**src/rtl/branch_redirect_ctrl.sv**
```systemverilog
// Front-end redirect sequencer: latches a resolved taken branch/jump target, runs the
// PC-select handshake with IF, then flushes the wrong-path fetches. Optional BRANCH_PERF_EN
// adds saturating resolved/taken counters.
module branch_redirect_ctrl #(
  parameter int unsigned FLUSH_CYCLES = 2,
  parameter int unsigned CNT_WIDTH    = 16
) (
  input  logic                 clk,
  input  logic                 rst,
  input  logic                 branch_valid,
  input  logic                 branchN,
  input  logic                 jump,
  input  logic                 ex_stall,
  input  logic [31:0]          target,
  input  logic                 ifetch_ready,
  output logic                 pc_redirect,
  output logic [31:0]          redirect_pc,
  output logic                 flush_if_id,
  output logic                 flush_id_ex,
  output logic                 busy,
  output logic                 misalign,
  output logic [CNT_WIDTH-1:0] branch_cnt,
  output logic [CNT_WIDTH-1:0] taken_cnt
);

  localparam int unsigned FC_W = 3;
  localparam int unsigned PC_W = 32;

  typedef enum logic [1:0] {
    IDLE     = 2'd0,
    REDIRECT = 2'd1,
    FLUSH    = 2'd2
  } state_e;

  state_e          state_q;
  state_e          state_d;
  logic [FC_W-1:0] cnt_q;
  logic [FC_W-1:0] cnt_d;

  logic            pc_redirect_d;
  logic [PC_W-1:0] redirect_pc_d;
  logic            flush_if_id_d;
  logic            flush_id_ex_d;
  logic            busy_d;
  logic            misalign_d;

  logic accept_c;
  logic taken_c;
  logic aligned_c;
  logic redirect_go_c;
  logic handshake_c;
  logic flush_last_c;

  // Resolution is only sampled in IDLE; anything seen while busy is wrong-path.
  assign accept_c      = (state_q == IDLE) && branch_valid && !ex_stall;
  assign taken_c       = accept_c && (branchN || jump);
  assign aligned_c     = (target[1:0] == 2'b00);
  assign redirect_go_c = taken_c && aligned_c;
  assign handshake_c   = (state_q == REDIRECT) && pc_redirect && ifetch_ready;
  assign flush_last_c  = (cnt_q <= FC_W'(1));

  // State, flush counter and registered outputs.
  always_ff @(posedge clk or posedge rst) begin
    if (rst) begin
      state_q     <= IDLE;
      cnt_q       <= '0;
      pc_redirect <= 1'b0;
      redirect_pc <= '0;
      flush_if_id <= 1'b0;
      flush_id_ex <= 1'b0;
      busy        <= 1'b0;
      misalign    <= 1'b0;
    end else begin
      state_q     <= state_d;
      cnt_q       <= cnt_d;
      pc_redirect <= pc_redirect_d;
      redirect_pc <= redirect_pc_d;
      flush_if_id <= flush_if_id_d;
      flush_id_ex <= flush_id_ex_d;
      busy        <= busy_d;
      misalign    <= misalign_d;
    end
  end

  // Next-state and flush-counter sequencing.
  always_comb begin
    state_d = state_q;
    cnt_d   = cnt_q;
    unique case (state_q)
      IDLE: begin
        cnt_d = '0;
        if (redirect_go_c) begin
          state_d = REDIRECT;
        end
      end
      REDIRECT: begin
        if (handshake_c) begin
          state_d = FLUSH;
          cnt_d   = FC_W'(FLUSH_CYCLES);
        end
      end
      FLUSH: begin
        if (flush_last_c) begin
          state_d = IDLE;
          cnt_d   = '0;
        end else begin
          cnt_d = cnt_q - FC_W'(1);
        end
      end
      default: begin
        state_d = IDLE;
        cnt_d   = '0;
      end
    endcase
  end

  // Output values for the cycle after this one.
  always_comb begin
    pc_redirect_d = 1'b0;
    redirect_pc_d = redirect_pc;
    flush_if_id_d = 1'b0;
    flush_id_ex_d = 1'b0;
    busy_d        = 1'b0;
    misalign_d    = 1'b0;
    unique case (state_q)
      IDLE: begin
        if (redirect_go_c) begin
          pc_redirect_d = 1'b1;
          redirect_pc_d = target;
          flush_if_id_d = 1'b1;
          flush_id_ex_d = 1'b1;
          busy_d        = 1'b1;
        end else if (taken_c) begin
          misalign_d = 1'b1;
        end
      end
      REDIRECT: begin
        // ID/EX squash is a single pulse on entry; IF/ID squash covers the whole wait.
        pc_redirect_d = !handshake_c;
        flush_if_id_d = 1'b1;
        busy_d        = 1'b1;
      end
      FLUSH: begin
        if (!flush_last_c) begin
          flush_if_id_d = 1'b1;
          busy_d        = 1'b1;
        end
      end
      default: begin
        pc_redirect_d = 1'b0;
      end
    endcase
  end

`ifdef BRANCH_PERF_EN
  // Saturating performance counters, cleared only by reset.
  always_ff @(posedge clk or posedge rst) begin
    if (rst) begin
      branch_cnt <= '0;
      taken_cnt  <= '0;
    end else begin
      if (accept_c && !(&branch_cnt)) begin
        branch_cnt <= branch_cnt + CNT_WIDTH'(1);
      end
      if (redirect_go_c && !(&taken_cnt)) begin
        taken_cnt <= taken_cnt + CNT_WIDTH'(1);
      end
    end
  end
`else
  assign branch_cnt = '0;
  assign taken_cnt  = '0;
`endif

endmodule

```
**config.mk**
```make
export PLATFORM = ihp-sg13g2
export DESIGN_NAME = branch_redirect_ctrl
export DESIGN_NICKNAME = d
export VERILOG_FILES = /design/src/rtl/branch_redirect_ctrl.sv
export SDC_FILE = /design/constraint.sdc
export NUM_CORES = 1
export LEC_CHECK = 0
export ABC_AREA = 1
export BUFFER_PORTS_ARGS = -buffer_cell sg13g2_buf_2
export CAP_MARGIN = 20
export CORE_MARGIN = 25
export CORE_UTILIZATION = 46
export CTS_CLUSTER_DIAMETER = 80
export DETAILED_ROUTE_END_ITERATION = 8
export PLACE_DENSITY = 0.81
export SLEW_MARGIN = 20
export SYNTH_ARGS = -nofsm -noshare
export SYNTH_HDL_FRONTEND = slang
export SYNTH_SLANG_ARGS = --single-unit
```
**constraint.sdc**
```tcl
create_clock -name clk -period 1.6 [get_ports clk]
set_input_delay 0.32 -clock clk [delete_from_list [all_inputs] [get_ports clk]]
set_output_delay 0.32 -clock clk [all_outputs]
set_load 0.1 [all_outputs]
```
==> results.toml, run 1 <==
[status]
outcome = "finished, final reports clean"

[timing]
fin_skew_ns = 0.002537
drv_slew = 0
fin_crit_ns = 1.099
max_freq_mhz = 910.2
finalCritPeriodShare_pct = 68.67
worst_pin_slew_ns = 0.2686
slew_headroom_pct = 89.29
rsz0062_at_grt = "no"
setup_viol_count_final = 0
finalHoldViolCount = 0
drv_fanout = 0
holdWs_ns = 0.2665
finalSetupTns_ns = 0

[routing]
metal4_length_um = 188
first_pass_iters = 4
wl_metal2_um = 4110
vias = 1606
dr.first_iter.drc_count = 96
routed_wl_um = 8249
dr_wl_metal3_um = 3950
ant_nets = 0
wire_per_inst_um = 26.02
avgViaCountPerCell = 5.066
drc_errors = 0

[floorplan]
die_x_um = 136.1
row_count = 22
tap_cells = 0
die_h_um = 136.1
io-pin-count = 108
dieArea_mm2 = 0.01853
initial_core_util_pct = 48.01
core-area_mm2 = 0.007105

[clocking]
cts_buffer_depth = 2
cts_tree = "built"
cts.sinks = 41
path_clk_slew_ns = 0.04
cts_buffers = 9
clk_latency_ns = 0.22
cts-root-buf = "buf_4"
cts_hold_buffers = 0
cts_setup_buffers = 0
post_cts_resized = 0
htreeDepth = 3

[cells_and_area]
layout.cells.non_filler = 317
drive_gt1_share_pct = 27.76
register_area_mm2 = 0.002009
fill_cells = 410
diodes = 0
nets = 351
area_growth_pct = 26.91
finalInstanceArea_mm2 = 0.004329
multi_input_area_um2 = 988.8

[global_route]
grtUsagemetal4_pct = 0
grt.overflow.total = 0
grt_max_degree = 9
grt_pass1_wl_um = 12020
busiest_layer = "Metal2"
grt_use_total_pct = 6.171
grtUsagemetal2_pct = 14.85
grtUsagemetal3_pct = 10.33
grt_pass1_vias = 1712
antenna_found_initial = 0

[placed_design]
numPortBuffers = 75
place_hpwl_um = 6900
dp.cells = 301
placed_area_mm2 = 0.004160
gp_congestion = 0.5753

[pwr]
p_leak_nw = 191.4
ir_drop_mv = 13.98
p_per_area_mw_per_mm2 = 1040

[critical_path]
worstSetupPathType = "primary input to flop"
cp-end-kind = "flop"
arrival_ns = 1.21
start_kind = "primary input"
required_ns = 1.71
cp_max_fo = 8

[yosys]
synth-simple-area-share_pct = 26.97
syn_avg_cell_area_um2 = 15.94
ys_ff_latch = 41
synthesis.area_mm2 = 0.003411
postSynthCellCount = 214
yosysUniqueCellTypes = 15
ys_seq_area_share_pct = 58.88
synth_xor_area_share_pct = 0.4255
synthMuxAreaShare_pct = 0
synth_comb_area_leader = "simple AND/OR/NAND/NOR gates"
yosys_warnings = 1
synth_compound_area_share_pct = 1.596

[job]
drv_cap = 0

[worst_hold_path]
min_path_type = "primary input to flop"
==> area by class of cell <==
type                       instances  area share (%)
multi-input combinational        117           22.84
clock inverter                     7          0.8801
clock buffer                       9           3.018
inverter                           9           1.132
tie                               32           5.365
timing repair buffer             102           20.37
sequential                        41           46.40
==> sequential cells by signal, summed over array words and instances, names as in the netlist <==
register / count
busy: 1
cnt_q: 3
flush_id_ex: 1
misalign: 1
pc_redirect: 1
redirect_pc: 32
state_q: 2
==> report_power, final <==
group | switching, mW | internal (mW) | total (mW)
clock network | 0.232 | 0.220 | 0.452
registers | 0.119 | 1.89 | 2.01
logic | 1.70 | 0.340 | 2.04
==> logic make-up after synthesis <==
family                 after synthesis
other                                1
flip-flops                          41
AND/OR/NAND/NOR                    110
XOR/XNOR                             1
AO/OA/AOI/OAI                        6
buffers and inverters               55
==> per-stage QoR <==
step | setup WS (ns) | power [mW] | util [%]
final | 0.5013 | 4.503 | 60.93
after global routing | 0.4049 | 4.688 | 60.93
after CTS | 0.4933 | 4.537 | 60.93
after detailed placement | 0.2834 | 4.084 | 58.55
after global placement | 0.3312 | 4.057 | 58.55
after floorplan | 0.3578 | 3.656 | -
==> worst paths after layout <==
check	from	endpoint	slack (ns)	cells after the start
max	target[0]	redirect_pc[26]	0.50	6
min	target[23]	redirect_pc[23]	0.27	3
max reg2reg	state_q[1]	redirect_pc[14]	0.52	6
min reg2reg	redirect_pc[1]	redirect_pc[1]	0.27	1
max in group asynchronous	rst	pc_redirect	0.76	4
min in group asynchronous	rst	redirect_pc[26]	0.43	2
==> placed cells by master (no fill, tap or decap), drive strengths merged <==
master and count:
nor2 7, buf 111, o21ai 3, nand4 30, tielo 32, nor2b 2
xnor2 1, nand3 3, inv 16, nand2 68, a21oi 3, dfrbpq 41
==> critical path, cell delays in order <==
cell and delay (ns):
buf_2 0.06, nor2_1 0.22, buf_1 0.20, buf_1 0.19
nand4_1 0.15, nand2_1 0.06
==> per-layer routing <==
| layer | up-vias | part of all wire [%] |
|---|---|---|
| Metal4 | 0 | 2.3 |
| Metal2 | 686 | 50 |
| Metal1 | 873 | - |
| Metal5 | - | 0 |
| Metal3 | 47 | 48 |
==> cell usage after synthesis <==
cell type | n | area [µm²]
a21oi_1 | 3 | 27.22
buf_1 | 42 | 304.8
buf_2 | 1 | 9.072
buf_4 | 3 | 43.55
dfrbpq_1 | 41 | 2009
inv_1 | 9 | 48.99
nand2_1 | 68 | 493.5
nand3_1 | 3 | 27.22
nand4_1 | 30 | 326.6
nor2_1 | 6 | 43.55
nor2_2 | 1 | 10.89
nor2b_1 | 2 | 18.14
o21ai_1 | 3 | 27.22
tielo | 1 | 7.258
xnor2_1 | 1 | 14.52
No activity file was read; power rests on OpenSTA's default activity.
==> run 2: changes to the inputs <==
--- a/config.mk
+++ b/config.mk
@@ -9,10 +9,10 @@
 export BUFFER_PORTS_ARGS = -buffer_cell sg13g2_buf_2
 export CAP_MARGIN = 20
 export CORE_MARGIN = 25
-export CORE_UTILIZATION = 46
+export CORE_UTILIZATION = 42
 export CTS_CLUSTER_DIAMETER = 80
 export DETAILED_ROUTE_END_ITERATION = 8
-export PLACE_DENSITY = 0.81
+export PLACE_DENSITY = 0.78
 export SLEW_MARGIN = 20
 export SYNTH_ARGS = -nofsm -noshare
 export SYNTH_HDL_FRONTEND = slang
==> constraint.sdc (replaced) <==
create_clock -name clk -period 1 [get_ports clk]
set_input_delay 0.2 -clock clk [delete_from_list [all_inputs] [get_ports clk]]
set_output_delay 0.2 -clock clk [all_outputs]
set_load 0.1 [all_outputs]
==> run 2 against run 1 <==
  * Non-clock buffer count grew 7
  * Global-route usage is essentially flat
  * Cell area grew 3.0%
  * Via count grew 0.56%
  * Critical endpoint is now redirect_pc[31]
  * Highest routed layer unchanged
==> results.toml, run 2 (synthesized netlist as in run 1, its figures left out) <==
[cells_and_area]
largest_register_ffs = 32
finalInstanceArea_mm2 = 0.004460
layout.cells.non_filler = 324
largest_registers = "redirect_pc (32), cnt_q (3), state_q (2)"
final_common_cell = "buf_2"
final_util_pct = 57.46
diodes = 0
layout_common_cells = "86 x buf_2, 68 x nand2_1, 41 x dfrbpq_1, 32 x tielo, 30 x nand4_1"
multi_input_area_um2 = 988.8
drive_gt1_share_pct = 31.48
nets = 358
fill_cells = 444
area_growth_pct = 30.74
largest-register = "redirect_pc"
register_area_mm2 = 0.002009

[floorplan]
die_x_um = 140.1
core-area_mm2 = 0.007762
dieArea_mm2 = 0.01963
die_h_um = 140.1
tap_cells = 0
io-pin-count = 108
row_count = 23
initial_core_util_pct = 43.95

[pwr]
total_power_mw = 7.257
seqPwrFrac_pct = 44.3
p_sw_mw = 3.303
ir_drop_mv = 14.62
switching_share_pct = 45.51
p_clk_share_pct = 10.0
p_leak_nw = 226.7
p_int_mw = 3.955
comb_power_share_pct = 45.7
p_per_area_mw_per_mm2 = 1627

[timing]
drv_slew = 0
slew_headroom_pct = 90.91
setup_viol_count_final = 0
worst_pin_slew_ns = 0.2280
fin_crit_ns = 0.8933
fin_ws_ns = 0.1067
fin_skew_ns = 0.004438
max_freq_mhz = 1119
finalHoldViolCount = 0
finalSetupTns_ns = 0
holdWs_ns = 0.1393
drv_fanout = 0
finalCritPeriodShare_pct = 89.33
rsz0062_at_grt = "no"

[worst_hold_path]
min_path_type = "primary input to flop"

[clocking]
path_clk_slew_ns = 0.05
clk_latency_ns = 0.23
cts_setup_buffers = 0
cts.sinks = 41
cts_tree = "built"
cts-root-buf = "buf_4"
cts_hold_buffers = 0
cts_buffers = 9
post_cts_resized = 0
htreeDepth = 3
cts_buffer_depth = 2

[routing]
metal4_length_um = 58
wl_metal2_um = 4520
ant_nets = 0
wire_per_inst_um = 26.72
dr_wl_metal3_um = 4079
dr.first_iter.drc_count = 145
vias = 1615
routed_wl_um = 8658
first_pass_iters = 4
avgViaCountPerCell = 4.985
drc_errors = 0

[global_route]
grt_use_total_pct = 6.183
grt_pass1_vias = 1723
antenna_found_initial = 0
grt_max_degree = 9
grt.overflow.total = 0
grt_pass1_wl_um = 12780

[critical_path]
crit_slowest_cell = "dfrbpq_1"
cp-end-kind = "flop"
cp_max_fo = 8
max_stage_delay_ns = 0.20
arrival_ns = 1.01
worstSetupPathType = "flop to flop"
start_kind = "flop"
r2r_slack_ns = 0.11
crit_chain = "nor2_1, buf_2, buf_1, nand4_1, nand2_1"
required_ns = 1.11

[placed_design]
gp_congestion = 0.5806
numPortBuffers = 75
dp.cells = 308
place_hpwl_um = 7351
pre_cts_slack_ns = -0.03418
placed_area_mm2 = 0.004291

[job]
drv_cap = 0

[status]
outcome = "finished, final reports clean"
-- run 2: area by class of cell --
type,instances,area share (%)
clock inverters,7,0.8544
tie cells,32,5.207
inverters,9,1.139
clock buffers,9,2.929
multi-input cells,117,22.17
flip-flops and latches,41,45.04
repair buffers,109,22.66
-- run 2: path summary, 6_finish.rpt --
path,from,to,cells past startpoint
worst max-delay path,state_q[1],redirect_pc[31],5
worst min-delay path,target[7],redirect_pc[7],3
worst max register to register,state_q[1],redirect_pc[31],5
worst min register to register,cnt_q[2],cnt_q[2],2
max in group asynchronous,rst,redirect_pc[6],4
min in group asynchronous,rst,redirect_pc[30],2
-- run 2: power by group through the flow --
stage / Combinational, mW / Clock [mW] / Sequential (mW)
after floorplan: 0.752 / 0 / 5.10
after global placement: 3.30 / 0 / 3.23
after detailed placement: 3.34 / 0 / 3.24
after CTS: 3.34 / 0.748 / 3.22
after global routing: 3.47 / 0.819 / 3.26
final: 3.31 / 0.729 / 3.21
-- run 2: per-layer routing --
metal	part of all wire, %	vias up	track usage, %
Metal5	0	-	0
Metal4	0.67	0	0
Metal3	47	15	9.712
Metal2	52	714	15.72
Metal1	-	886	-
-- run 2: critical path, delay by kind of cell (launching register included) --
kind	cells	cell delay (ns)
buffers and inverters	2	0.29
and+or+nand+nor	3	0.28
DFF	1	0.20
==> run 3: changes to the inputs <==
--- a/config.mk
+++ b/config.mk
@@ -9,10 +9,11 @@
 export BUFFER_PORTS_ARGS = -buffer_cell sg13g2_buf_2
 export CAP_MARGIN = 20
 export CORE_MARGIN = 25
-export CORE_UTILIZATION = 42
+export CORE_UTILIZATION = 46
 export CTS_CLUSTER_DIAMETER = 80
 export DETAILED_ROUTE_END_ITERATION = 8
-export PLACE_DENSITY = 0.78
+export PLACE_DENSITY = 0.81
+export REMOVE_ABC_BUFFERS = 1
 export SLEW_MARGIN = 20
 export SYNTH_ARGS = -nofsm -noshare
 export SYNTH_HDL_FRONTEND = slang
==> constraint.sdc (replaced) <==
create_clock -name clk -period 0.9 [get_ports clk]
set_input_delay 0.18 -clock clk [delete_from_list [all_inputs] [get_ports clk]]
set_output_delay 0.18 -clock clk [all_outputs]
set_load 0.1 [all_outputs]
==> run 3 against run 2 <==
  * First-iteration DRC count is 41% lower
  * Cell count increased by 2.2%
  * Worst hold slack got worse by 0.011 ns
  * Critical endpoint is now redirect_pc[29]
  * Wire length down 1.5%
  * Largest cell class unchanged
  * Cell area is 5.5% higher
  * Sequential share of layout area down 2.3 points
  * Critical path depth rose by 2
  * Setup slack got worse by 0.083 ns
  * Core utilization increased by 8.7 points
  * Die area decreased by 5.6%
  * Non-clock buffer count grew 7
  * Sequential power increased by 12%
==> results.toml, run 3 (synthesized netlist as in run 1, its figures left out) <==
[status]
outcome = "finished, final reports clean"

[cells_and_area]
largest-register = "redirect_pc"
area_growth_pct = 37.87
diodes = 0
finalInstanceArea_mm2 = 0.004703
largest_registers = "redirect_pc (32), cnt_q (3), state_q (2)"
drive_gt1_share_pct = 34.74
fill_cells = 366
final_common_cell = "buf_2"
layout_common_cells = "84 x buf_2, 67 x nand2_1, 39 x dfrbpq_1, 32 x tielo, 30 x nand4_1"
largest_register_ffs = 32
nets = 365

[job]
drv_cap = 0

[timing]
drv_slew = 0
fin_crit_ns = 0.8760
fin_ws_ns = 0.02399
max_freq_mhz = 1142
setup_viol_count_final = 0
slew_headroom_pct = 90.99
finalHoldViolCount = 0
fin_skew_ns = 0.006060
finalSetupTns_ns = 0
rsz0062_at_grt = "yes"
drv_fanout = 0
worst_pin_slew_ns = 0.2260
holdWs_ns = 0.1283
finalCritPeriodShare_pct = 97.34

[routing]
metal4_length_um = 96
wire_per_inst_um = 25.76
dr_wl_metal3_um = 4044
avgViaCountPerCell = 4.976
vias = 1647
first_pass_iters = 4
routed_wl_um = 8528
drc_errors = 0
dr.first_iter.drc_count = 85
ant_nets = 0
wl_metal2_um = 4381

[critical_path]
start_kind = "flop"
arrival_ns = 0.99
cp_max_fo = 5
cp-end-kind = "flop"
required_ns = 1.01
worstSetupPathType = "flop to flop"

[floorplan]
die_h_um = 136.1
tap_cells = 0
die_x_um = 136.1
dieArea_mm2 = 0.01853
row_count = 22
initial_core_util_pct = 48.01
io-pin-count = 108
core-area_mm2 = 0.007105

[clocking]
cts-root-buf = "buf_4"
cts.sinks = 41
cts_tree = "built"
cts_buffer_depth = 2
htreeDepth = 3
cts_hold_buffers = 0
cts_buffers = 9
clk_latency_ns = 0.22
path_clk_slew_ns = 0.05

[placed_design]
numPortBuffers = 75
gp_congestion = 0.5891
placed_area_mm2 = 0.004422
place_hpwl_um = 7207
pre_cts_slack_ns = -0.06996

[worst_hold_path]
min_path_type = "primary input to flop"

[global_route]
grt_pass1_vias = 1751
antenna_found_initial = 0
grt.overflow.total = 0
grt_max_degree = 9
grt_pass1_wl_um = 12460
grt_use_total_pct = 6.365

[pwr]
p_leak_nw = 179.8
p_per_area_mw_per_mm2 = 1738
ir_drop_mv = 19.51
total_power_mw = 8.175
-- run 3: worst paths after layout --
| check | startpoint | to | slack (ns) | depth (start not counted) |
|---|---|---|---|---|
| min in group asynchronous | rst | redirect_pc[13] | 0.24 | 2 |
| worst min-delay path | target[17] | redirect_pc[17] | 0.13 | 3 |
| worst min register to register | cnt_q[2] | cnt_q[2] | 0.27 | 2 |
| max in group asynchronous | rst | pc_redirect | 0.39 | 4 |
| worst max register to register | state_q[0] | redirect_pc[29] | 0.02 | 7 |
| worst max-delay path | state_q[0] | redirect_pc[29] | 0.02 | 7 |
-- run 3: area by class of cell --
| type | instances | area [µm²] | share of cell area (%) |
|---|---|---|---|
| Clock inverter | 7 | 38.10 | 0.8102 |
| Clock buffer | 9 | 130.6 | 2.778 |
| Multi-Input combinational cell | 117 | 996.1 | 21.18 |
| Timing Repair Buffer | 116 | 1245 | 26.47 |
| Tie cell | 32 | 232.2 | 4.938 |
| Inverter | 9 | 48.99 | 1.042 |
| Sequential cell | 41 | 2012 | 42.79 |
-- run 3: power by group --
part	switching, mW	internal, mW
clock	0.412	0.390
sequential	0.216	3.37
combinational	3.06	0.727
-- run 3: metal layers --
layer	global-route usage (%)	up-vias	share of wire [%]
Metal3	10.74	25	47
Metal4	0	2	1.1
Metal5	0	-	0.070
Metal1	-	903	-
Metal2	15.20	717	51
-- run 3: repair_timing --
action	in CTS	in global routing
gates resized for setup	1	14
setup buffers	0	2
setup endpoints to repair	25	20
cloned	0	0
pin swaps	1	3
-- run 3: worst max-delay path: stages (launching register included) --
cell	delay, ns
dfrbpq_2	0.19
nor2_2	0.10
nand3_1	0.12
buf_4	0.11
buf_8	0.09
buf_8	0.07
nand2_1	0.04
nand2_1	0.04
-- run 3: through the flow --
| step | utilization, % | cells |
|---|---|---|
| 2_1_floorplan | - | 199 |
| 3_3_place_gp | 62.23 | 313 |
| 3_5_place_dp | 62.23 | 313 |
| 4_1_cts | 64.66 | 329 |
| 5_1_grt | 66.19 | 331 |
| 6_report | 66.19 | 331 |
